This design was run with modified .lib files in place of the original ASAP7 PDK's. Gate delays, capacitances and power were changed (see the excerpt below), so these are not the results of the original ASAP7. The PDK's .lef, .gds and wire RC files are unchanged.

$ cat src/rtl/cache_types_pkg.sv
// Shared types for the L2-to-burst-memory cache line adaptor: FSM states,
// beat count and line/beat widths.
package cache_types;

    localparam int LINE_W = 256;
    localparam int BEAT_W = 64;
    localparam int BEATS  = LINE_W / BEAT_W;

    // Byte-offset bits dropped from the line address on the burst side.
    localparam int OFFSET_W = $clog2(LINE_W / 8);

    typedef enum logic [1:0] {
        IDLE  = 2'd0,
        READ  = 2'd1,
        WRITE = 2'd2,
        DONE  = 2'd3
    } state_t;

endpackage

$ cat src/rtl/cacheline_adaptor.sv
// Converts whole-line L2 read/write requests into BEATS-beat bursts on the
// memory side, assembling read beats into a line and splitting write lines.
module cacheline_adaptor
    import cache_types::*;
#(
    parameter int BEATS = cache_types::BEATS
) (
    input  logic                       clk,
    input  logic                       rst,

    // L2 side: request held until resp_o; resp_o pulses one cycle per line.
    input  logic [LINE_W-1:0]          line_i,
    output logic [LINE_W-1:0]          line_o,
    input  logic [31:0]                address_i,
    input  logic                       read_i,
    input  logic                       write_i,
    output logic                       resp_o,

    // Memory side: read_o/write_o held for the whole burst; each resp_i
    // cycle transfers exactly one beat (burst_i captured / burst_o consumed).
    input  logic [BEAT_W-1:0]          burst_i,
    output logic [BEAT_W-1:0]          burst_o,
    output logic [31:0]                address_o,
    output logic                       read_o,
    output logic                       write_o,
    input  logic                       resp_i,

    output state_t                     dbg_state,
    output logic [$clog2(BEATS)-1:0]   dbg_cnt
);

    localparam int CW = $clog2(BEATS);

    state_t                         state_q, state_d;
    logic [CW-1:0]                  cnt_q, cnt_d;
    logic [BEATS-1:0][BEAT_W-1:0]   buf_q, buf_d;
    logic [LINE_W-1:0]              line_q, line_d;
    logic [31:0]                    addr_q, addr_d;
    logic                           last_beat;

    assign last_beat = (cnt_q == CW'(BEATS - 1));

    always_ff @(posedge clk) begin
        if (rst) begin
            state_q <= IDLE;
            cnt_q   <= '0;
            buf_q   <= '0;
            line_q  <= '0;
            addr_q  <= '0;
        end else begin
            state_q <= state_d;
            cnt_q   <= cnt_d;
            buf_q   <= buf_d;
            line_q  <= line_d;
            addr_q  <= addr_d;
        end
    end

    always_comb begin
        state_d = state_q;
        cnt_d   = cnt_q;
        buf_d   = buf_q;
        line_d  = line_q;
        addr_d  = addr_q;

        case (state_q)
            IDLE: begin
                // Read has priority when both requests arrive together.
                if (read_i) begin
                    addr_d  = address_i;
                    state_d = READ;
                end else if (write_i) begin
                    addr_d  = address_i;
                    buf_d   = line_i;
                    state_d = WRITE;
                end
            end

            READ: begin
                if (resp_i) begin
                    buf_d[cnt_q] = burst_i;
                    if (last_beat) begin
                        // line_o only ever changes to a fully assembled line.
                        line_d  = buf_d;
                        cnt_d   = '0;
                        state_d = DONE;
                    end else begin
                        cnt_d = cnt_q + CW'(1);
                    end
                end
            end

            WRITE: begin
                if (resp_i) begin
                    if (last_beat) begin
                        cnt_d   = '0;
                        state_d = DONE;
                    end else begin
                        cnt_d = cnt_q + CW'(1);
                    end
                end
            end

            DONE: begin
                state_d = IDLE;
            end

            default: begin
                state_d = IDLE;
            end
        endcase
    end

    // Strobes are decoded straight from the state register, so they are glitch-free
    // and fall in the cycle after the final beat.
    assign read_o    = (state_q == READ);
    assign write_o   = (state_q == WRITE);
    assign resp_o    = (state_q == DONE);
    assign burst_o   = write_o ? buf_q[cnt_q] : '0;
    assign address_o = {addr_q[31:OFFSET_W], {OFFSET_W{1'b0}}};
    assign line_o    = line_q;

    assign dbg_state = state_q;
    assign dbg_cnt   = cnt_q;

    a_rw_exclusive : assert property (@(posedge clk) disable iff (rst) !(read_o && write_o));
    a_resp_single  : assert property (@(posedge clk) disable iff (rst) resp_o |=> !resp_o);

endmodule

$ cat config.mk
export PLATFORM = asap7
export DESIGN_NAME = cacheline_adaptor
export DESIGN_NICKNAME = d
export VERILOG_FILES = /design/src/rtl/cache_types_pkg.sv /design/src/rtl/cacheline_adaptor.sv
export SDC_FILE = /design/constraint.sdc
export NUM_CORES = 1
export LEC_CHECK = 0
export BC_NLDM_LIB_FILES = /design/modified/asap7sc7p5t_AO_RVT_FF_nldm_211120.lib /design/modified/asap7sc7p5t_INVBUF_RVT_FF_nldm_220122.lib /design/modified/asap7sc7p5t_OA_RVT_FF_nldm_211120.lib /design/modified/asap7sc7p5t_SIMPLE_RVT_FF_nldm_211120.lib /design/modified/asap7sc7p5t_SEQ_RVT_FF_nldm_220123.lib
export BUFFER_PORTS_ARGS = -buffer_cell BUFx2_ASAP7_75t_R
export CAP_MARGIN = 0
export CORE_ASPECT_RATIO = 0.9
export CORE_MARGIN = 1.2
export CORE_UTILIZATION = 51
export CORNER = BC
export DETAILED_ROUTE_END_ITERATION = 7
export GPL_ROUTABILITY_DRIVEN = 0
export PLACE_DENSITY_LB_ADDON = 0.15
export SETUP_SLACK_MARGIN = 30.0
export SYNTH_ARGS = -nofsm -noshare
export SYNTH_HDL_FRONTEND = slang
export SYNTH_SLANG_ARGS = --single-unit
$ cat constraint.sdc
# times in ps, capacitances in fF
create_clock -name clk -period 218 [get_ports clk]
set_input_delay 43.6 -clock clk [delete_from_list [all_inputs] [get_ports clk]]
set_output_delay 43.6 -clock clk [all_outputs]
set_load 10 [all_outputs]
$ cat asap7_excerpts/config.mk
# Some lines of asap7/config.mk
# A value set with ?= is a default, which the design's own settings replace.
export DONT_USE_CELLS          = *x1p*_ASAP7* *xp*_ASAP7*
export DONT_USE_CELLS          += SDF* ICG*
export IO_PLACER_H             ?= M4
export IO_PLACER_V             ?= M5
export PLACE_DENSITY ?= 0.60
export MIN_ROUTING_LAYER       ?= M2
export MIN_CLK_ROUTING_LAYER   ?= M4
export MAX_ROUTING_LAYER       ?= M7
$ cat asap7_excerpts/tech.lef
# Some lines of asap7/lef/asap7_tech_1x_201209.lef
LAYER M1
  TYPE ROUTING ;
  DIRECTION VERTICAL ;
  PITCH 0.036 ;
  WIDTH 0.018 ;
END M1
LAYER M2
  TYPE ROUTING ;
  DIRECTION HORIZONTAL ;
  WIDTH 0.018 ;
  PITCH 0.045 0.036 ;
END M2
LAYER M3
  TYPE ROUTING ;
  DIRECTION VERTICAL ;
  PITCH 0.036 ;
  WIDTH 0.018 ;
END M3
LAYER M4
  TYPE ROUTING ;
  DIRECTION HORIZONTAL ;
  PITCH 0.048 ;
  WIDTH 0.024 ;
END M4
LAYER M5
  TYPE ROUTING ;
  DIRECTION VERTICAL ;
  PITCH 0.048 ;
  WIDTH 0.024 ;
END M5
LAYER M6
  TYPE ROUTING ;
  DIRECTION HORIZONTAL ;
  PITCH 0.064 ;
  WIDTH 0.032 ;
END M6
LAYER M7
  TYPE ROUTING ;
  DIRECTION VERTICAL ;
  PITCH 0.064 ;
  WIDTH 0.032 ;
  TYPE ROUTING ;
  DIRECTION VERTICAL ;
END M7
# Some lines of asap7/lef/asap7sc7p5t_28_R_1x_220121a.lef
SITE asap7sc7p5t
  CLASS CORE ;
  SIZE 0.054 BY 0.270 ;
END asap7sc7p5t
$ cat asap7_excerpts/setRC.tcl
# Some lines of asap7/setRC.tcl
# kohm/um and fF/um, for estimates until the routed wires are extracted.
set_layer_rc -layer M2 -resistance 4.62311E-02 -capacitance 1.84542E-01
set_layer_rc -layer M3 -resistance 3.63251E-02 -capacitance 1.53955E-01
set_layer_rc -layer M4 -resistance 2.03083E-02 -capacitance 1.89434E-01
set_layer_rc -layer M5 -resistance 1.93005E-02 -capacitance 1.71593E-01
set_layer_rc -layer M6 -resistance 1.18619E-02 -capacitance 1.76146E-01
set_layer_rc -layer M7 -resistance 1.25311E-02 -capacitance 1.47030E-01
set_wire_rc -signal -resistance 3.23151E-02 -capacitance 1.73323E-01
set_wire_rc -clock -resistance 5.13971E-02 -capacitance 1.44549E-01
$ cat asap7_excerpts/modified/cells.lib
/* Modified .lib (not the original ASAP7 values) */
/* Excerpt of the modified library that the flow read. It holds, for a selection of cell families,
   the type with the most instances after synthesis (run 1). Some cells of the worst setup path
   after layout (run 1) are included. Some of that path's arcs have their delay table, with only the
   index points near the path's slews and loads. Where several tables fit an arc's edges, the
   slowest sets its delay; tables that set no delay on this path are left out. Further tables are
   examples, with their first few index points only. All files have the units and conditions of the
   first. Everything else is left out. */
/* /design/modified/asap7sc7p5t_AO_RVT_FF_nldm_211120.lib (modified) */
library (asap7sc7p5t_AO_RVT_FF_nldm_211120) {
  delay_model : table_lookup;
  capacitive_load_unit (1,ff);
  leakage_power_unit : "1pW";
  time_unit : "1ps";
  voltage_unit : "1V";
  nom_voltage : 0.77;
  lu_table_template (delay_template_7x7_x1) {
    variable_1 : input_net_transition;
    variable_2 : total_output_net_capacitance;
  }
  power_lut_template (power_template_7x7_x1) {
    variable_1 : input_transition_time;
    variable_2 : total_output_net_capacitance;
  }
  cell (AO21x1_ASAP7_75t_R) {
    area : 0.08748;
    leakage_power () {
      value : 60.6912;
    }
    pin (Y) {
      direction : output;
      function : "(A1 * A2) + (B)";
      timing () {
        related_pin : "A1";
        timing_sense : positive_unate;
        timing_type : combinational;
        cell_rise (delay_template_7x7_x1) {
          index_1 ("5, 10, 20");
          index_2 ("0.72, 1.44");
          values ( \
            "12.5516, 14.8671", \
            "13.4453, 15.7646", \
            "14.925, 17.2868" \
          );
        }
      }
      internal_power () {
        related_pin : "B";
        when : "(!A1 * !A2)";
        rise_power (power_template_7x7_x1) {
          index_1 ("5, 10");
          index_2 ("0.72, 1.44");
          values ( \
            "0.0971591, 0.10173", \
            "0.092494, 0.0962551" \
          );
        }
      }
    }
    pin (A1) {
      direction : input;
      capacitance : 0.644808;
    }
    pin (A2) {
      direction : input;
      capacitance : 0.65954;
    }
    pin (B) {
      direction : input;
      capacitance : 0.659842;
    }
  }
}
/* /design/modified/asap7sc7p5t_INVBUF_RVT_FF_nldm_220122.lib (modified) */
library (asap7sc7p5t_INVBUF_RVT_FF_nldm_211120) {
  lu_table_template (delay_template_7x7_x1) {
    variable_1 : input_net_transition;
    variable_2 : total_output_net_capacitance;
  }
  cell (BUFx12f_ASAP7_75t_R) {
    area : 0.26244;
    pin (Y) {
      direction : output;
      function : "A";
      timing () {
        related_pin : "A";
        timing_sense : positive_unate;
        timing_type : combinational;
        cell_fall (delay_template_7x7_x1) {
          index_1 ("10, 20");
          index_2 ("23.04, 46.08");
          values ( \
            "18.3543, 23.4827", \
            "21.3647, 26.5071" \
          );
        }
      }
    }
    pin (A) {
      direction : input;
      capacitance : 2.83591;
    }
  }
  cell (BUFx2_ASAP7_75t_R) {
    area : 0.0729;
    leakage_power () {
      value : 33.0519;
    }
    pin (Y) {
      direction : output;
      function : "A";
    }
    pin (A) {
      direction : input;
      capacitance : 0.628976;
    }
  }
  cell (BUFx4f_ASAP7_75t_R) {
    area : 0.11664;
    pin (Y) {
      direction : output;
      function : "A";
      timing () {
        related_pin : "A";
        timing_sense : positive_unate;
        timing_type : combinational;
        cell_rise (delay_template_7x7_x1) {
          index_1 ("5, 10, 20");
          index_2 ("5.76, 11.52");
          values ( \
            "14.5285, 18.5722", \
            "16.0093, 20.0826", \
            "18.6269, 22.6823" \
          );
        }
      }
    }
    pin (A) {
      direction : input;
      capacitance : 1.18805;
    }
  }
  cell (BUFx6f_ASAP7_75t_R) {
    area : 0.1458;
    pin (Y) {
      direction : output;
      function : "A";
      timing () {
        related_pin : "A";
        timing_sense : positive_unate;
        timing_type : combinational;
        cell_fall (delay_template_7x7_x1) {
          index_1 ("5, 10");
          index_2 ("2.88, 5.76, 11.52");
          values ( \
            "11.5455, 13.1601, 15.8734", \
            "13.2314, 14.8343, 17.5676" \
          );
        }
      }
    }
    pin (A) {
      direction : input;
      capacitance : 1.45314;
    }
  }
  cell (INVx1_ASAP7_75t_R) {
    area : 0.04374;
    leakage_power () {
      value : 15.6558;
    }
    pin (Y) {
      direction : output;
      function : "!A";
      timing () {
        related_pin : "A";
        timing_sense : negative_unate;
        timing_type : combinational;
        cell_rise (delay_template_7x7_x1) {
          index_1 ("5, 10");
          index_2 ("0.72, 1.44");
          values ( \
            "6.02323, 8.31348", \
            "7.73729, 10.2637" \
          );
        }
      }
    }
    pin (A) {
      direction : input;
      capacitance : 0.629019;
    }
  }
}
/* /design/modified/asap7sc7p5t_OA_RVT_FF_nldm_211120.lib (modified) */
library (asap7sc7p5t_OA_RVT_FF_nldm_211120) {
  lu_table_template (delay_template_7x7_x1) {
    variable_1 : input_net_transition;
    variable_2 : total_output_net_capacitance;
  }
  power_lut_template (power_template_7x7_x1) {
    variable_1 : input_transition_time;
    variable_2 : total_output_net_capacitance;
  }
  cell (OA211x2_ASAP7_75t_R) {
    area : 0.11664;
    leakage_power () {
      value : 53.8363;
    }
    pin (Y) {
      direction : output;
      function : "(A1 * B * C) + (A2 * B * C)";
      timing () {
        related_pin : "B";
        timing_sense : positive_unate;
        timing_type : combinational;
        when : "(A1 * !A2 * C)";
        cell_rise (delay_template_7x7_x1) {
          index_1 ("10, 20");
          index_2 ("1.44, 2.88");
          values ( \
            "18.064, 20.5346", \
            "19.9002, 22.3713" \
          );
        }
      }
      internal_power () {
        related_pin : "C";
        when : "(!A1 * A2 * B)";
        rise_power (power_template_7x7_x1) {
          index_1 ("5, 10, 20");
          index_2 ("1.44, 2.88");
          values ( \
            "0.234615, 0.240748", \
            "0.232439, 0.238365", \
            "0.229739, 0.234745" \
          );
        }
      }
    }
    pin (A1) {
      direction : input;
      capacitance : 0.481638;
    }
    pin (A2) {
      direction : input;
      capacitance : 0.507673;
    }
    pin (B) {
      direction : input;
      capacitance : 0.388945;
    }
    pin (C) {
      direction : input;
      capacitance : 0.398062;
    }
  }
  cell (OA21x2_ASAP7_75t_R) {
    area : 0.10206;
    pin (Y) {
      direction : output;
      function : "(A1 * B) + (A2 * B)";
      timing () {
        related_pin : "A1";
        timing_sense : positive_unate;
        timing_type : combinational;
        cell_rise (delay_template_7x7_x1) {
          index_1 ("5, 10, 20");
          index_2 ("1.44, 2.88");
          values ( \
            "13.5709, 15.7666", \
            "14.839, 17.0352", \
            "17.2702, 19.4438" \
          );
        }
      }
    }
    pin (A1) {
      direction : input;
      capacitance : 0.550338;
    }
    pin (A2) {
      direction : input;
      capacitance : 0.577156;
    }
    pin (B) {
      direction : input;
      capacitance : 0.566326;
    }
  }
}
/* /design/modified/asap7sc7p5t_SIMPLE_RVT_FF_nldm_211120.lib (modified) */
library (asap7sc7p5t_SIMPLE_RVT_FF_nldm_250407) {
  lu_table_template (delay_template_7x7) {
    variable_1 : input_net_transition;
    variable_2 : total_output_net_capacitance;
  }
  cell (AND2x2_ASAP7_75t_R) {
    area : 0.08748;
    cell_leakage_power : 49.3503;
    leakage_power () {
      value : 49.3503;
    }
    pin (Y) {
      direction : output;
      function : "(A * B)";
      timing () {
        related_pin : "A";
        timing_sense : positive_unate;
        timing_type : combinational;
        cell_rise (delay_template_7x7) {
          index_1 ("5, 10, 20");
          index_2 ("1.44, 2.88, 5.76");
          values ( \
            "14.22, 16.6549, 20.8551", \
            "15.1692, 17.6017, 21.7964", \
            "16.8631, 19.3085, 23.5156" \
          );
        }
      }
    }
    pin (A) {
      direction : input;
      capacitance : 0.554216;
    }
    pin (B) {
      direction : input;
      capacitance : 0.565471;
    }
  }
  cell (NAND2x1_ASAP7_75t_R) {
    area : 0.08748;
    cell_leakage_power : 53.3066;
    leakage_power () {
      value : 53.3066;
    }
    pin (Y) {
      direction : output;
      function : "(!A) + (!B)";
      timing () {
        related_pin : "B";
        timing_sense : negative_unate;
        timing_type : combinational;
        cell_rise (delay_template_7x7) {
          index_1 ("20, 40");
          index_2 ("0.72, 1.44");
          values ( \
            "12.8591, 16.4352", \
            "17.062, 21.7472" \
          );
        }
      }
    }
    pin (A) {
      direction : input;
      capacitance : 1.23004;
    }
    pin (B) {
      direction : input;
      capacitance : 1.23183;
    }
  }
  cell (NOR2x1_ASAP7_75t_R) {
    area : 0.08748;
    cell_leakage_power : 18.3492;
    leakage_power () {
      value : 18.3492;
    }
    pin (Y) {
      direction : output;
      function : "(!A * !B)";
      timing () {
        related_pin : "A";
        timing_sense : negative_unate;
        timing_type : combinational;
        cell_rise (delay_template_7x7) {
          index_1 ("5, 10, 20");
          index_2 ("0.72, 1.44");
          values ( \
            "6.0407, 7.72253", \
            "7.12574, 8.86125", \
            "8.52362, 10.5928" \
          );
        }
      }
    }
    pin (A) {
      direction : input;
      capacitance : 1.03497;
    }
    pin (B) {
      direction : input;
      capacitance : 1.04898;
    }
  }
  cell (OR5x1_ASAP7_75t_R) {
    area : 0.11664;
    cell_leakage_power : 42.9563;
    leakage_power () {
      value : 42.9563;
    }
    pin (Y) {
      direction : output;
      function : "(A) + (B) + (C) + (D) + (E)";
      timing () {
        related_pin : "A";
        timing_sense : positive_unate;
        timing_type : combinational;
        cell_rise (delay_template_7x7) {
          index_1 ("5, 10, 20");
          index_2 ("0.72, 1.44");
          values ( \
            "15.8822, 18.7198", \
            "17.8948, 20.732", \
            "21.2239, 24.0915" \
          );
        }
      }
    }
    pin (A) {
      direction : input;
      capacitance : 0.618401;
    }
    pin (B) {
      direction : input;
      capacitance : 0.569501;
    }
    pin (C) {
      direction : input;
      capacitance : 0.567317;
    }
    pin (D) {
      direction : input;
      capacitance : 0.567759;
    }
    pin (E) {
      direction : input;
      capacitance : 0.612197;
    }
  }
  cell (TIELOx1_ASAP7_75t_R) {
    area : 0.04374;
    cell_leakage_power : 0.668569;
    leakage_power () {
      value : 0.668569;
    }
    pin (L) {
      direction : output;
      function : "0";
    }
  }
  cell (XNOR2x2_ASAP7_75t_R) {
    area : 0.16038;
    cell_leakage_power : 57.1151;
    leakage_power () {
      value : 57.1151;
    }
    pin (Y) {
      direction : output;
      function : "(A * B) + (!A * !B)";
      timing () {
        related_pin : "A";
        timing_sense : non_unate;
        timing_type : combinational;
        cell_rise (delay_template_7x7) {
          index_1 ("5, 10, 20");
          index_2 ("1.44, 2.88, 5.76");
          values ( \
            "20.7353, 23.0027, 27.0735", \
            "21.8907, 24.1635, 28.2302", \
            "23.9129, 26.1828, 30.26" \
          );
        }
      }
    }
    pin (A) {
      direction : input;
      capacitance : 0.952371;
    }
    pin (B) {
      direction : input;
      capacitance : 0.892619;
    }
  }
}
/* /design/modified/asap7sc7p5t_SEQ_RVT_FF_nldm_220123.lib (modified) */
library (asap7sc7p5t_SEQ_RVT_FF_nldm_220123) {
  lu_table_template (delay_template_7x7) {
    variable_1 : input_net_transition;
    variable_2 : total_output_net_capacitance;
  }
  power_lut_template (passive_power_template_7x1) {
    variable_1 : input_transition_time;
  }
  cell (DFFHQNx1_ASAP7_75t_R) {
    area : 0.2916;
    leakage_power () {
      value : 76.856;
    }
    pin (QN) {
      direction : output;
      function : "IQN";
    }
    pin (CLK) {
      direction : input;
      capacitance : 0.636852;
      internal_power () {
        when : "(!D * !QN)";
        fall_power (passive_power_template_7x1) {
          index_1 ("5, 10");
          values ( \
            "0.562052, 0.557515" \
          );
        }
      }
    }
    pin (D) {
      direction : input;
      capacitance : 0.758047;
    }
    ff (IQN,IQNN) {
      clocked_on : "CLK";
      next_state : "!D";
    }
  }
  cell (DFFHQNx3_ASAP7_75t_R) {
    area : 0.32076;
    pin (QN) {
      direction : output;
      function : "IQN";
      timing () {
        related_pin : "CLK";
        timing_sense : non_unate;
        timing_type : rising_edge;
        cell_fall (delay_template_7x7) {
          index_1 ("10, 20");
          index_2 ("2.88, 5.76, 11.52");
          values ( \
            "52.7712, 58.3215, 67.0062", \
            "55.6288, 61.1804, 69.8665" \
          );
        }
      }
    }
    pin (CLK) {
      direction : input;
      capacitance : 0.637052;
    }
    pin (D) {
      direction : input;
      capacitance : 0.758402;
    }
    ff (IQN,IQNN) {
      clocked_on : "CLK";
      next_state : "!D";
    }
  }
}
(results with the modified .lib)
Word-level counts from Yosys, hierarchy flattened
Index checks and enable logic that the tools add are counted.
{"block": "word_totals", "inputBits": 357, "reg_bits": 548, "output_inout_bits": 359, "elab_cells": 49}
{"block": "classes", "eq_ne": 10, "reduce_logical": 10, "order_cmp": 2, "muxes": 18, "add_sub_neg": 1}
{"op": "2-to-1 mux 256 bit", "n": 3}
{"op": "case mux 256 bit (2 select lines)", "n": 1}
{"op": "bitwise mux 256 bit", "n": 1}
{"op": "2-to-1 mux 64 bit", "n": 3}
{"op": "binary-select mux 64 bit (select 2 bit)", "n": 1}
{"op": "demux 64 bit (select 2 bit)", "n": 1}
{"op": "2-to-1 mux 32 bit", "n": 2}
{"op": "2-to-1 mux 2 bit", "n": 5}
{"op": "equality test 2 bit (second input constant)", "n": 3}
{"op": "inequality test 2 x 1 -> 1 bit (second input constant)", "n": 3}
{"op": "case mux 2 bit (3 select lines)", "n": 1}
{"op": "AND reduction 3 bit", "n": 2}
{"op": "inequality test 2 bit (second input constant)", "n": 2}
{"op": "AND reduction 2 bit", "n": 2}
{"op": "AND reduction 4 bit", "n": 1}
{"op": "nonzero test 2 bit", "n": 2}
{"op": "less-than comparator 2 x 3 -> 1 bit (second input constant)", "n": 1}
{"op": "inequality test 3 bit (second input constant)", "n": 1}
{"op": "adder 2 x 1 -> 2 bit (second input constant)", "n": 1}
{"op": "equality test 2 x 1 -> 1 bit (second input constant)", "n": 1}
{"op": "greater-or-equal comparator 2 x 1 -> 1 bit (second input constant)", "n": 1}
{"op": "zero test 2 bit", "n": 1}
{"op": "OR reduction 2 bit", "n": 1}
{"op": "logical AND 1 bit", "n": 1}

Logic depth before layout (Yosys ltp)
Gate-level depths: netlist (run 1).
{"block": "depth", "depth_word": 7, "ltp_mapped": 7, "mapped_depth_nobuf": 5}

Worst setup path after synthesis (run 1)
No wires, ideal clock.
{"block": "synth_timing", "kind": "flip-flop to output port", "from": "register cnt_q[0], in the netlist dbg_cnt[0]", "to": "output port burst_o[25]", "t_required_ps": 174.4, "n_path_buf": 4, "stages_incl_launch_ff": 8, "path_slack_ps": -30.9, "arrival_time_ps": 205.3, "path_cell_list": "DFFHQNx1 BUFx2 BUFx2 BUFx3 BUFx2 NAND2x1 OA211x2 OA21x2"}
{"block": "synth_between", "elab_chain_cells": 3}
{"item": "start, declared", "line": "cacheline_adaptor.sv:35", "text": "logic [CW-1:0] cnt_q, cnt_d;"}
{"item": "start signal, assigned", "line": "cacheline_adaptor.sv:52", "text": "cnt_q <= cnt_d;"}
{"item": "binary-select mux 64 bit (select 2 bit)", "line": "cacheline_adaptor.sv:119", "text": "assign burst_o = write_o ? buf_q[cnt_q] : '0;"}
{"item": "2-to-1 mux 64 bit (implied by the code)", "line": "cacheline_adaptor.sv:119"}
{"item": "2-to-1 mux 64 bit", "line": "cacheline_adaptor.sv:119"}
{"item": "end, declared", "line": "cacheline_adaptor.sv:22", "text": "output logic [BEAT_W-1:0] burst_o,"}
No other way between the ends. The select of a mux whose other input is x is not followed.

Final worst setup path (run 1)
{"block": "layout_timing", "from": "register cnt_q[0], in the netlist dbg_cnt[0]", "to": "output port burst_o[62]"}
The elaborated chain is that of the path after synthesis.

Cells and area after synthesis (run 1), for the excerpt's cell types
{"lib_cell": "AO21x1", "n": 576, "area_um2": 50.388}
{"lib_cell": "INVx1", "n": 545, "area_um2": 23.838}
{"lib_cell": "DFFHQNx1", "n": 543, "area_um2": 158.339}
{"lib_cell": "BUFx2", "n": 429, "area_um2": 31.274}
{"lib_cell": "OA211x2", "n": 412, "area_um2": 48.056}
{"lib_cell": "OR5x1", "n": 256, "area_um2": 29.860}
{"lib_cell": "NAND2x1", "n": 224, "area_um2": 19.596}
{"lib_cell": "AND2x2", "n": 66, "area_um2": 5.774}
{"lib_cell": "NOR2x1", "n": 66, "area_um2": 5.774}
{"lib_cell": "OA21x2", "n": 65, "area_um2": 6.634}
{"lib_cell": "BUFx4f", "n": 3, "area_um2": 0.350}
{"lib_cell": "XNOR2x2", "n": 1, "area_um2": 0.160}
{"lib_cell": "TIELOx1", "n": 1, "area_um2": 0.044}
{"lib_cell": "other types (14)", "n": 554, "area_um2": 56.395}
{"lib_cell": "all cells", "n": 3741, "area_um2": 436.481}

Slew, load and delay along the final worst setup path (run 1)
Extracted parasitics: loads include the wires, and delays are computed at the effective capacitance, not at the whole load.
{"block": "layout_path_start", "kind": "flip-flop to output port", "launch_clock_arrival_ps": 77.0}
{"lib_cell": "DFFHQNx3", "arc": "CLK -> QN", "edge_in_out": "rise -> fall", "input_wire_delay_ps": 0.0, "in_slew_ps": 16.4, "fanout": 3, "load_cap_fF": 4.80, "arc_delay_ps": 58.1}
{"lib_cell": "BUFx3", "arc": "A -> Y", "edge_in_out": "fall -> fall", "input_wire_delay_ps": 0.1, "in_slew_ps": 27.5, "fanout": 2, "load_cap_fF": 3.50, "arc_delay_ps": 20.5}
{"lib_cell": "BUFx6f", "arc": "A -> Y", "edge_in_out": "fall -> fall", "input_wire_delay_ps": 0.1, "in_slew_ps": 9.9, "fanout": 5, "load_cap_fF": 9.29, "arc_delay_ps": 15.7}
{"lib_cell": "BUFx12f", "arc": "A -> Y", "edge_in_out": "fall -> fall", "input_wire_delay_ps": 1.5, "in_slew_ps": 13.1, "fanout": 41, "load_cap_fF": 40.86, "arc_delay_ps": 17.9}
{"lib_cell": "NAND2x1", "arc": "B -> Y", "edge_in_out": "fall -> rise", "input_wire_delay_ps": 9.8, "in_slew_ps": 39.6, "fanout": 1, "load_cap_fF": 0.49, "arc_delay_ps": 15.5}
{"lib_cell": "OA211x2", "arc": "B -> Y", "edge_in_out": "rise -> rise", "input_wire_delay_ps": 0.0, "in_slew_ps": 17.1, "fanout": 1, "load_cap_fF": 0.87, "arc_delay_ps": 18.4}
{"lib_cell": "OA21x2", "arc": "A1 -> Y", "edge_in_out": "rise -> rise", "input_wire_delay_ps": 0.1, "in_slew_ps": 7.7, "fanout": 1, "load_cap_fF": 2.13, "arc_delay_ps": 15.1}
{"lib_cell": "BUFx4f", "arc": "A -> Y", "edge_in_out": "rise -> rise", "input_wire_delay_ps": 0.5, "in_slew_ps": 9.8, "fanout": 1, "load_cap_fF": 10.76, "arc_delay_ps": 18.1}
{"block": "layout_path_end", "arrival_time_ps": 270.9, "t_required_ps": 174.4, "path_slack_ps": -96.5}

(results with the modified .lib)
==> run metrics, run 1 <==
count of unresolved DRC violations after routing=0; VDD IR max=12700 µV; crit path max-delay cell type=DFFHQNx3_ASAP7_75t_R; count of max-cap constraint violations=0; Synthesis Warnings=1; detailed-route wire length=15.4 mm; Slew headroom=0.571; Post-DP Area=492 µm²; clock sink count=543; run status=finished with violations; Internal=8.65 mW; switching part of the total=0.440; wire length on M3=7.23 mm; count of endpoints failing hold in the final timing report=0; share of cells above drive strength 1=0.465; Diodes inserted=0; Area Overhead vs Synth=31.2%; fin. max-slew vios=0; IO Pins=716; number of standard cells after synthesis=3741; Worst Tran Pin Value=137 ps; total global-route track usage=0.168; global routing M4 resource utilization=0.0550; violation count after the first detailed-routing iteration=1147; Seq cells post-synth=543; cell type contributing the most total cell area after synthesis=DFFHQNx1_ASAP7_75t_R; Clk Tree Root Cell=BUFx8_ASAP7_75t_R; HP Class=input port to flip-flop; TritonCTS clock tree=built; critical-path cell list=BUFx3, BUFx6f, BUFx12f, NAND2x1, OA211x2, OA21x2, BUFx4f; area fraction of the dominant cell type after synthesis=0.363; clock insertion delay at the later pin of the skew report=80 ps; M2 layer wirelength in the final routing=5.05 mm; number of nets still failing antenna checks after routing=0; arrival time at the worst endpoint=271 ps; CP max FO=41; biggest cell delay along the critical path=58 ps; total via count in the routed design=43900; number of nets in the finished design=5255; failing checks=setup timing; vias in the first global route=37000; Bufs on Longest Clock Path=3; y dimension of the die=30.2 µm; total grt overflow=0; post-DR vias/cell=8.48; detailed-routing iteration count for the pre-antenna-repair pass=4; GR Layer Usage M2=0.387; clock network power share=0.188; number of standard-cell rows in the floorplan=102; core area=848 µm²; detail-routed net length per standard cell=2.97 µm; capturing element type of the critical path=primary output; number of buffers created by CTS=30; worst setup path class=flip-flop to primary output; first-pass GRT wire length=21.5 mm; sequential share of the synthesized area=0.363; final clock period utilization by the worst path=1.44; HPWL reported at the end of detailed placement=9.92 mm; combinational power share=0.556; final setup vio count=613; sequential group share of total power=0.256; M4 routed wirelength=2.43 mm; area of the die=1000 µm²; type of origin of the critical path=flip-flop; M3 demand-to-capacity share in global routing=0.336; Max Clk Rate=3.18 GHz; Cell variety after synth=27; Post-Synthesis Cell Area=436 µm²; final worst clock skew=9.42 ps; largest delay contributor family on the critical path=buffers and inverters; average footprint of a synthesized cell=0.117 µm²; number of port buffers=705; x dimension of the die=33.2 µm; Pwr Density=27000 nW/µm²; Final Cell Area=573 µm²; final critical path time including I/O delays and setup=314 ps; sum of internal, switching and leakage power=15.4 mW; initial core utilization=0.515; clock transition at the registers of the reported paths=18 ps; top area cells in the synthesized netlist=DFFHQNx1_ASAP7_75t_R (36%), AO21x1_ASAP7_75t_R (12%), OA211x2_ASAP7_75t_R (11%), BUFx2_ASAP7_75t_R (7.2%), AO32x1_ASAP7_75t_R (6.9%); largest net degree at the start of global routing=76; final setup slack of the worst path=-96.5 ps; unrepaired setup endpoints after global routing=yes; maximum level of the CTS H-tree=1; Lkg Pwr=211 nW; WP buf/inv=4; Worst EP required=174 ps; P_sw=6.79 mW; busiest layer in global routing=M2
[layout by cell type (no fill, tap or decap), drive strengths merged]
cell	Yosys	routed
INV	547	566
AO32	257	257
AND3	5	5
DFFHQN	543	543
XNOR2	1	1
OR5	256	256
AO21	576	576
AND2	67	67
XOR2	1	1
OAI21	1	1
NOR2	66	66
NAND2	225	225
OR3	192	192
TIELO	1	5
AOI21	1	1
AOI211	1	1
OR2	64	64
CKINVDC	0	1
OA21	65	65
NOR3	2	2
BUF	458	1614
OA211	412	412
[power groups by stage]
stage	clock (mW)	sequential, mW	combinational, mW
after floorplan	0	4.00	5.79
after global placement	0	4.04	6.76
after detailed placement	0	4.05	6.79
after CTS	2.90	3.94	7.79
after global routing	2.99	3.97	8.83
final	2.90	3.95	8.59
[cells by family (layout without fill, tap and decap cells)]
logic type	after synthesis	after routing	share of synthesized area
and+or+nand+nor	877	877	0.193
xor gates and xnor gates	2	2	0.000735
other	1	5	0.000100
buffers and inverters	1005	2181	0.133
DFF	543	543	0.363
AOI/OAI and AO/OA	1313	1313	0.310
[final timing paths]
| kind | to | slack [ps] | depth (start not counted) | from |
|---|---|---|---|---|
| worst max-delay path | burst_o[62] | -96 | 7 | dbg_cnt[0] |
| worst min-delay path | buf_q[210] | 4 | 4 | line_i[210] |
| worst max register to register | line_o[49] | -70 | 11 | dbg_state[1] |
| worst min register to register | line_o[199] | 51 | 2 | line_o[199] |
[cell type report]
| class | count | area [µm²] |
|---|---|---|
| clock buffer | 35 | 9.91 |
| clock inverter | 20 | 1.84 |
| fill | 4394 | 275 |
| inverter | 547 | 24.4 |
| multi-input combinational | 2192 | 222 |
| sequential | 543 | 158 |
| tap | 256 | 7.46 |
| tie | 5 | 0.219 |
| timing repair buffer | 1579 | 148 |
[timing repair]
| item | in CTS | in global routing |
|---|---|---|
| hold buffers | 484 | 12 |
| resized for setup | 355 | 119 |
| gates cloned | 32 | 37 |
| setup buffers | 25 | 33 |
| pin swaps | 32 | 45 |
| hold endpoints to repair | 285 | 12 |
| endpoints found under the setup margin | 868 | 897 |
[worst register-to-register path, delay by kind of cell (launching register included)]
family          cells  stage delay, ps
compound gates      1              25
buf+inv             8             148
flops               1              53
simple gates        2              62
[layer usage]
layer  share of wire  vias up
M6           0.00032        2
M2              0.33    23100
M3              0.47     4444
M5             0.043       10
M1                 -    15800
M7          0.000065        -
M4              0.16      564
[per-stage QoR]
step	hold WS [ps]	worst slack, ps	TNS, ps	cells	util
floorplan	39.0	-1.57	-99.6	3745	-
CTS	0.130	-94.2	-13688	5095	0.658
global placement	50.3	-21.4	-1717	4499	0.580
global route	-0.131	-106	-31186	5177	0.675
finish	3.74	-96.5	-27748	5177	0.675
detailed placement	50.2	-22.8	-2023	4499	0.580
[synth_stat cells, drive strengths merged]
cell type	instances
AO21	576
INV	547
DFFHQN	543
BUF	458
OA211	412
AO32	257
OR5	256
NAND2	225
OR3	192
AND2	67
NOR2	66
OA21	65
OR2	64
AND3	5
NOR3	2
AOI211	1
AOI21	1
OAI21	1
TIELO	1
XNOR2	1
XOR2	1
[registers in the layout, summed over array words and instances (netlist names)]
signal	flops
addr_q	27
dbg_cnt	2
line_o	256
buf_q	256
dbg_state	2
No activity file was read; power rests on OpenSTA's default activity.
==> run 2: changes to the inputs <==
- BUFFER_PORTS_ARGS: -buffer_cell BUFx2_ASAP7_75t_R -> default
- CORE_UTILIZATION: 51 -> 58
- DONT_BUFFER_PORTS: default -> 1
(results with the modified .lib)
==> run 2 against run 1 <==
  * The flow still finishes with violations (setup timing)
  * Via count is 3.4% lower
  * Hold slack worse by 3.7 ps
  * Global-route usage is 1.5 points higher
  * Combinational power is 14% lower
  * Setup slack worse by 10 ps
  * Critical path type unchanged
  * Cell count is 9.2% lower
==> run metrics, run 2 (synthesized netlist as in run 1, its figures left out) <==
P_sw=6.41 mW; clock network power share=0.198; number of standard-cell rows in the floorplan=95; switching part of the total=0.454; number of nets still failing antenna checks after routing=0; worst setup path class=flip-flop to primary output; HP Class=input port to flip-flop; Crit Reg-Reg Endpoint=buf_q[161]; wire length on M3=7.06 mm; vias in the first global route=36100; TritonCTS clock tree=built; largest net degree at the start of global routing=144; initial core utilization=0.590; x dimension of the die=31.3 µm; area of the die=890 µm²; type of origin of the critical path=flip-flop; sum of negative setup slack=-25480 ps; share of cells above drive strength 1=0.406; combinational power share=0.523; final clock period utilization by the worst path=1.49; IO Pins=716; detailed-routing iteration count for the pre-antenna-repair pass=5; total via count in the routed design=42400; maximum level of the CTS H-tree=1; final setup slack of the worst path=-107 ps; capturing element type of the critical path=primary output; VDD IR max=13000 µV; count of max-cap constraint violations=0; Slew headroom=0.0235; number of buffers created by CTS=29; Post-DP Area=435 µm²; violation count after the first detailed-routing iteration=1522; detailed-route wire length=14.8 mm; total global-route track usage=0.182; sequential group share of total power=0.279; Worst EP required=174 ps; Clk Tree Root Cell=BUFx8_ASAP7_75t_R; most frequent cells in the layout=BUFx2_ASAP7_75t_R (860), AO21x1_ASAP7_75t_R (576), INVx1_ASAP7_75t_R (540); Lkg Pwr=188 nW; count of unresolved DRC violations after routing=0; core area=740 µm²; first-pass GRT wire length=20.8 mm; CP max FO=30; detail-routed net length per standard cell=3.15 µm; count of endpoints failing hold in the final timing report=0; end of the critical path=burst_o[44]; clock insertion delay at the later pin of the skew report=85 ps; HPWL reported at the end of detailed placement=9.14 mm; unrepaired setup endpoints after global routing=yes; final critical path time including I/O delays and setup=325 ps; fin. max-slew vios=0; final setup vio count=590; Bufs on Longest Clock Path=3; post-DR vias/cell=9.02; r2r startpoint=dbg_state[1]; Final Cell Area=520 µm²; Internal=7.70 mW; number of port buffers=0; arrival time at the worst endpoint=281 ps; final worst clock skew=7.82 ps; run status=finished with violations; M2 layer wirelength in the final routing=4.20 mm; worst-case reg-to-reg path depth=6; y dimension of the die=28.4 µm; number of nets in the finished design=4801; clock sink count=543; leading cell type in the layout, fill and taps excluded=BUFx2_ASAP7_75t_R; Diodes inserted=0; Area Overhead vs Synth=19.1%; failing checks=setup timing; Max Clk Rate=3.08 GHz; Pwr Density=27200 nW/µm²; critical path startpoint=dbg_cnt[0]; setup slack on the worst flop-to-flop path=-89 ps; total grt overflow=0; M4 routed wirelength=2.74 mm; Worst Tran Pin Value=312 ps; clock transition at the registers of the reported paths=22 ps
run 2: cell types whose count changed in the layout (fill, tap and decap cells not counted), sizes merged:
cell / previous run / this run
BUF: 1614 / 1160
CKINVDC: 1 / 2
INV: 566 / 563
run 2: how the worst min path moves through the flow:
stage / cells past startpoint / from / slack [ps] / end
3_3_place_gp: 1 / rst / 42 / dbg_cnt[0]
5_1_grt: 4 / address_i[23] / -3 / addr_q[23]
6_report: 4 / address_i[23] / 0.03 / addr_q[23]
3_5_place_dp: 1 / rst / 43 / dbg_cnt[0]
4_1_cts: 3 / line_i[196] / -10 / buf_q[196]
2_1_floorplan: 1 / rst / 39 / dbg_cnt[0]
run 2: cell type report:
type | instances | area, µm²
timing repair inverter | 1 | 0.0875
multi-input combinational | 2192 | 221
fill | 3341 | 220
inverter | 547 | 24.3
timing repair buffer | 1125 | 97.2
tap | 238 | 6.94
clock inverter | 17 | 1.74
tie | 5 | 0.219
sequential | 543 | 158
clock buffer | 35 | 9.48
run 2: worst max-delay path, stage by stage (launching register included):
cell	delay, ps
DFFHQNx3_ASAP7_75t_R	61
BUFx12f_ASAP7_75t_R	23
BUFx6f_ASAP7_75t_R	30
NAND2x1_ASAP7_75t_R	18
OA211x2_ASAP7_75t_R	19
OA21x2_ASAP7_75t_R	25
run 2: repair_timing:
item / in CTS / in global routing
hold buffers: 764 / 95
endpoints found under the hold margin: 353 / 85
resized for setup: 88 / 41
setup endpoints to repair: 870 / 897
setup buffers: 14 / 12
cloned: 10 / 16
pin swaps: 11 / 47
run 2: through the flow:
step	total power, mW	hold slack [ps]	utilization	cells	setup slack [ps]
3_5_place_dp	10.4	43.3	0.588	3740	-13.8
5_1_grt	14.4	-3.21	0.703	4703	-113
4_1_cts	13.7	-9.99	0.687	4580	-89.4
6_report	14.1	0.0301	0.703	4703	-107
2_1_floorplan	9.78	39.0	-	3745	-1.57
3_3_place_gp	10.4	42.3	0.588	3740	-13.1
run 2: metal layers:
layer | up-vias | global-route usage | part of all wire
M5 | 11 | 0.0495 | 0.053
M1 | 14800 | - | -
M6 | 0 | 0 | 0.00047
M3 | 5042 | 0.371 | 0.48
M4 | 735 | 0.0693 | 0.19
M7 | - | 0 | 0
M2 | 21800 | 0.400 | 0.28
run 2: power groups by stage:
stage                     Combinational [mW]  Clock [mW]  Sequential, mW
after CTS                               6.96        2.77            3.94
after floorplan                         5.79           0            4.00
after global placement                  6.31           0            4.04
final                                   7.38        2.79            3.95
after global routing                    7.57        2.87            3.97
after detailed placement                6.38           0            4.05
==> run 3: changes to the inputs <==
- CORE_UTILIZATION: 58 -> 59
- CTS_BUF_LIST: default -> BUFx2_ASAP7_75t_R
- SETUP_SLACK_MARGIN: 30.0 -> 10.0
(results with the modified .lib)
==> run 3 against run 2 <==
  * The flow still finishes with violations (setup timing)
  * Non-clock buffer count grew 483
  * Die area shrank 1.6%
  * Clock power shrank 18%
  * Critical path type unchanged
  * Total power grew 4.8%
  * Wire length grew 14%
  * Sequential power is essentially flat
  * Highest routed layer is now M7
  * Sequential share of layout area shrank 2.9 points
==> run metrics, run 3 (synthesized netlist as in run 1, its figures left out) <==
run status=finished with violations; failing checks=setup timing; detailed-route wire length=16.9 mm; final setup slack of the worst path=-117 ps; vias in the first global route=37200; post-DR vias/cell=8.94; final clock period utilization by the worst path=1.54; Bufs on Longest Clock Path=3; capturing element type of the critical path=primary output; clock insertion delay at the later pin of the skew report=91 ps; most frequent cells in the layout=BUFx2_ASAP7_75t_R (1304), INVx1_ASAP7_75t_R (582), AO21x1_ASAP7_75t_R (576); detailed-routing iteration count for the pre-antenna-repair pass=5; uppermost routed layer=M7; leading cell type in the layout, fill and taps excluded=BUFx2_ASAP7_75t_R; total via count in the routed design=47200; count of endpoints failing hold in the final timing report=0; number of standard-cell rows in the floorplan=95; final setup vio count=651; type of origin of the critical path=flip-flop; clock transition at the registers of the reported paths=21 ps; Lkg Pwr=210 nW; M4 routed wirelength=3.37 mm; end of the critical path=burst_o[29]; Area Overhead vs Synth=31.6%; share of cells above drive strength 1=0.475; worst setup path class=flip-flop to primary output; detail-routed net length per standard cell=3.20 µm; number of buffers created by CTS=97; largest delay contributor family on the critical path=buffers and inverters; unrepaired setup endpoints after global routing=yes; M2 layer wirelength in the final routing=4.35 mm; CP max FO=7; setup slack on the worst flop-to-flop path=-82 ps; count of cell instances traversed by the critical path=8; HPWL reported at the end of detailed placement=9.19 mm; TritonCTS clock tree=built; WP buf/inv=5; y dimension of the die=28.2 µm; Min Hold Slack=7.53 ps; count of unresolved DRC violations after routing=0; biggest cell delay along the critical path=59 ps; Clk Tree Root Cell=BUFx2_ASAP7_75t_R; number of nets still failing antenna checks after routing=0; non-filler instance count after layout=5284; maximum level of the CTS H-tree=3; arrival time at the worst endpoint=292 ps; core area=734 µm²; Pwr Density=25700 nW/µm²; total grt overflow=0; x dimension of the die=31.1 µm; IO Pins=716; Worst Tran Pin Value=149 ps; initial core utilization=0.595; violation count after the first detailed-routing iteration=1877; final worst clock skew=10.9 ps; total placed cells including tap cells=3744; critical-path cell list=BUFx6f, BUFx6f, BUFx6f, BUFx12f, BUFx12f, NAND2x1, OA211x2, OA21x2; r2r startpoint=dbg_cnt[0]; Max Clk Rate=2.98 GHz; Diodes inserted=0; count of max-cap constraint violations=0; crit path max-delay cell type=DFFHQNx3_ASAP7_75t_R; first-pass GRT wire length=21.0 mm; HP Class=input port to flip-flop; Slew headroom=0.534; total global-route track usage=0.185; library cell appearing most often on the critical path=BUFx6f_ASAP7_75t_R; Worst EP required=174 ps; area of the die=876 µm²; critical path startpoint=dbg_cnt[0]; worst-case reg-to-reg path depth=14; Layout fillers=2919; clock sink count=543; fin. max-slew vios=0; final critical path time including I/O delays and setup=335 ps; largest net degree at the start of global routing=89; number of port buffers=0; VDD IR max=9380 µV; Crit Reg-Reg Endpoint=buf_q[202]; number of nets in the finished design=5353; wire length on M3=7.91 mm
-- run 3: cell types whose count changed in the layout (fill, tap and decap cells not counted), sizes merged --
cell     change
CKINVDC      -2
INV         +35
BUF        +547
AND3         +1
-- run 3: how the worst min path moves through the flow --
stage                      from    endpoint  slack, ps  depth (start not counted)
finish              line_i[191]  buf_q[191]          8                          4
global route        line_i[220]  buf_q[220]         -1                          5
CTS                  line_i[25]   buf_q[25]        -20                          3
detailed placement          rst  dbg_cnt[0]         43                          1
global placement            rst  dbg_cnt[0]         43                          1
floorplan                   rst  dbg_cnt[0]         39                          1
-- run 3: area by class of cell --
class                           count  area [µm²]  area share
Tap cell                          238        6.94      0.0121
Clock inverter                     50        2.39     0.00416
Timing Repair Buffer             1608         150       0.261
Timing Repair inverter              1       0.146    0.000254
Clock buffer                       99        7.22      0.0126
Sequential cell                   543         158       0.276
Multi-Input combinational cell   2193         225       0.391
Inverter                          547        24.3      0.0423
Tie cell                            5       0.219    0.000381
-- run 3: what timing repair did --
item,in CTS,in global routing
pin swaps,43,104
gates resized for setup,106,249
hold buffers,790,415
cloned,16,68
setup endpoints to repair,773,879
setup buffers,35,71
hold endpoints to repair,355,312
-- run 3: metal layers --
| metal | vias to the layer above | global-route usage |
|---|---|---|
| M6 | 18 | 0 |
| M5 | 34 | 0.0693 |
| M3 | 6596 | 0.365 |
| M7 | - | 0.00108 |
| M1 | 16000 | - |
| M4 | 1186 | 0.0758 |
| M2 | 23400 | 0.399 |
-- run 3: worst register-to-register path, delay by kind of cell (launching register included) --
family                 cells  stage delay, ps
buffers and inverters     10             159
DFF                        1              56
AOI/OAI and AO/OA          1              25
and+or+nand+nor            3              56
-- run 3: per-stage QoR --
step / power, mW / setup TNS (ps) / util / worst slack [ps] / cell area (µm²)
final: 14.8 / -37085 / 0.783 / -117 / 575
after global routing: 15.0 / -43072 / 0.783 / -129 / 575
after CTS: 13.4 / -23057 / 0.703 / -99.1 / 516
after detailed placement: 10.5 / -612 / 0.596 / -10.6 / 437
after global placement: 10.4 / -336 / 0.596 / -11.2 / 437
after floorplan: 9.71 / -99.6 / - / -1.57 / 440
-- run 3: power breakdown --
group	switching [mW]	total [mW]	internal, mW
logic	4.87	8.54	3.67
registers	0.415	3.97	3.56
clock network	1.65	2.28	0.623
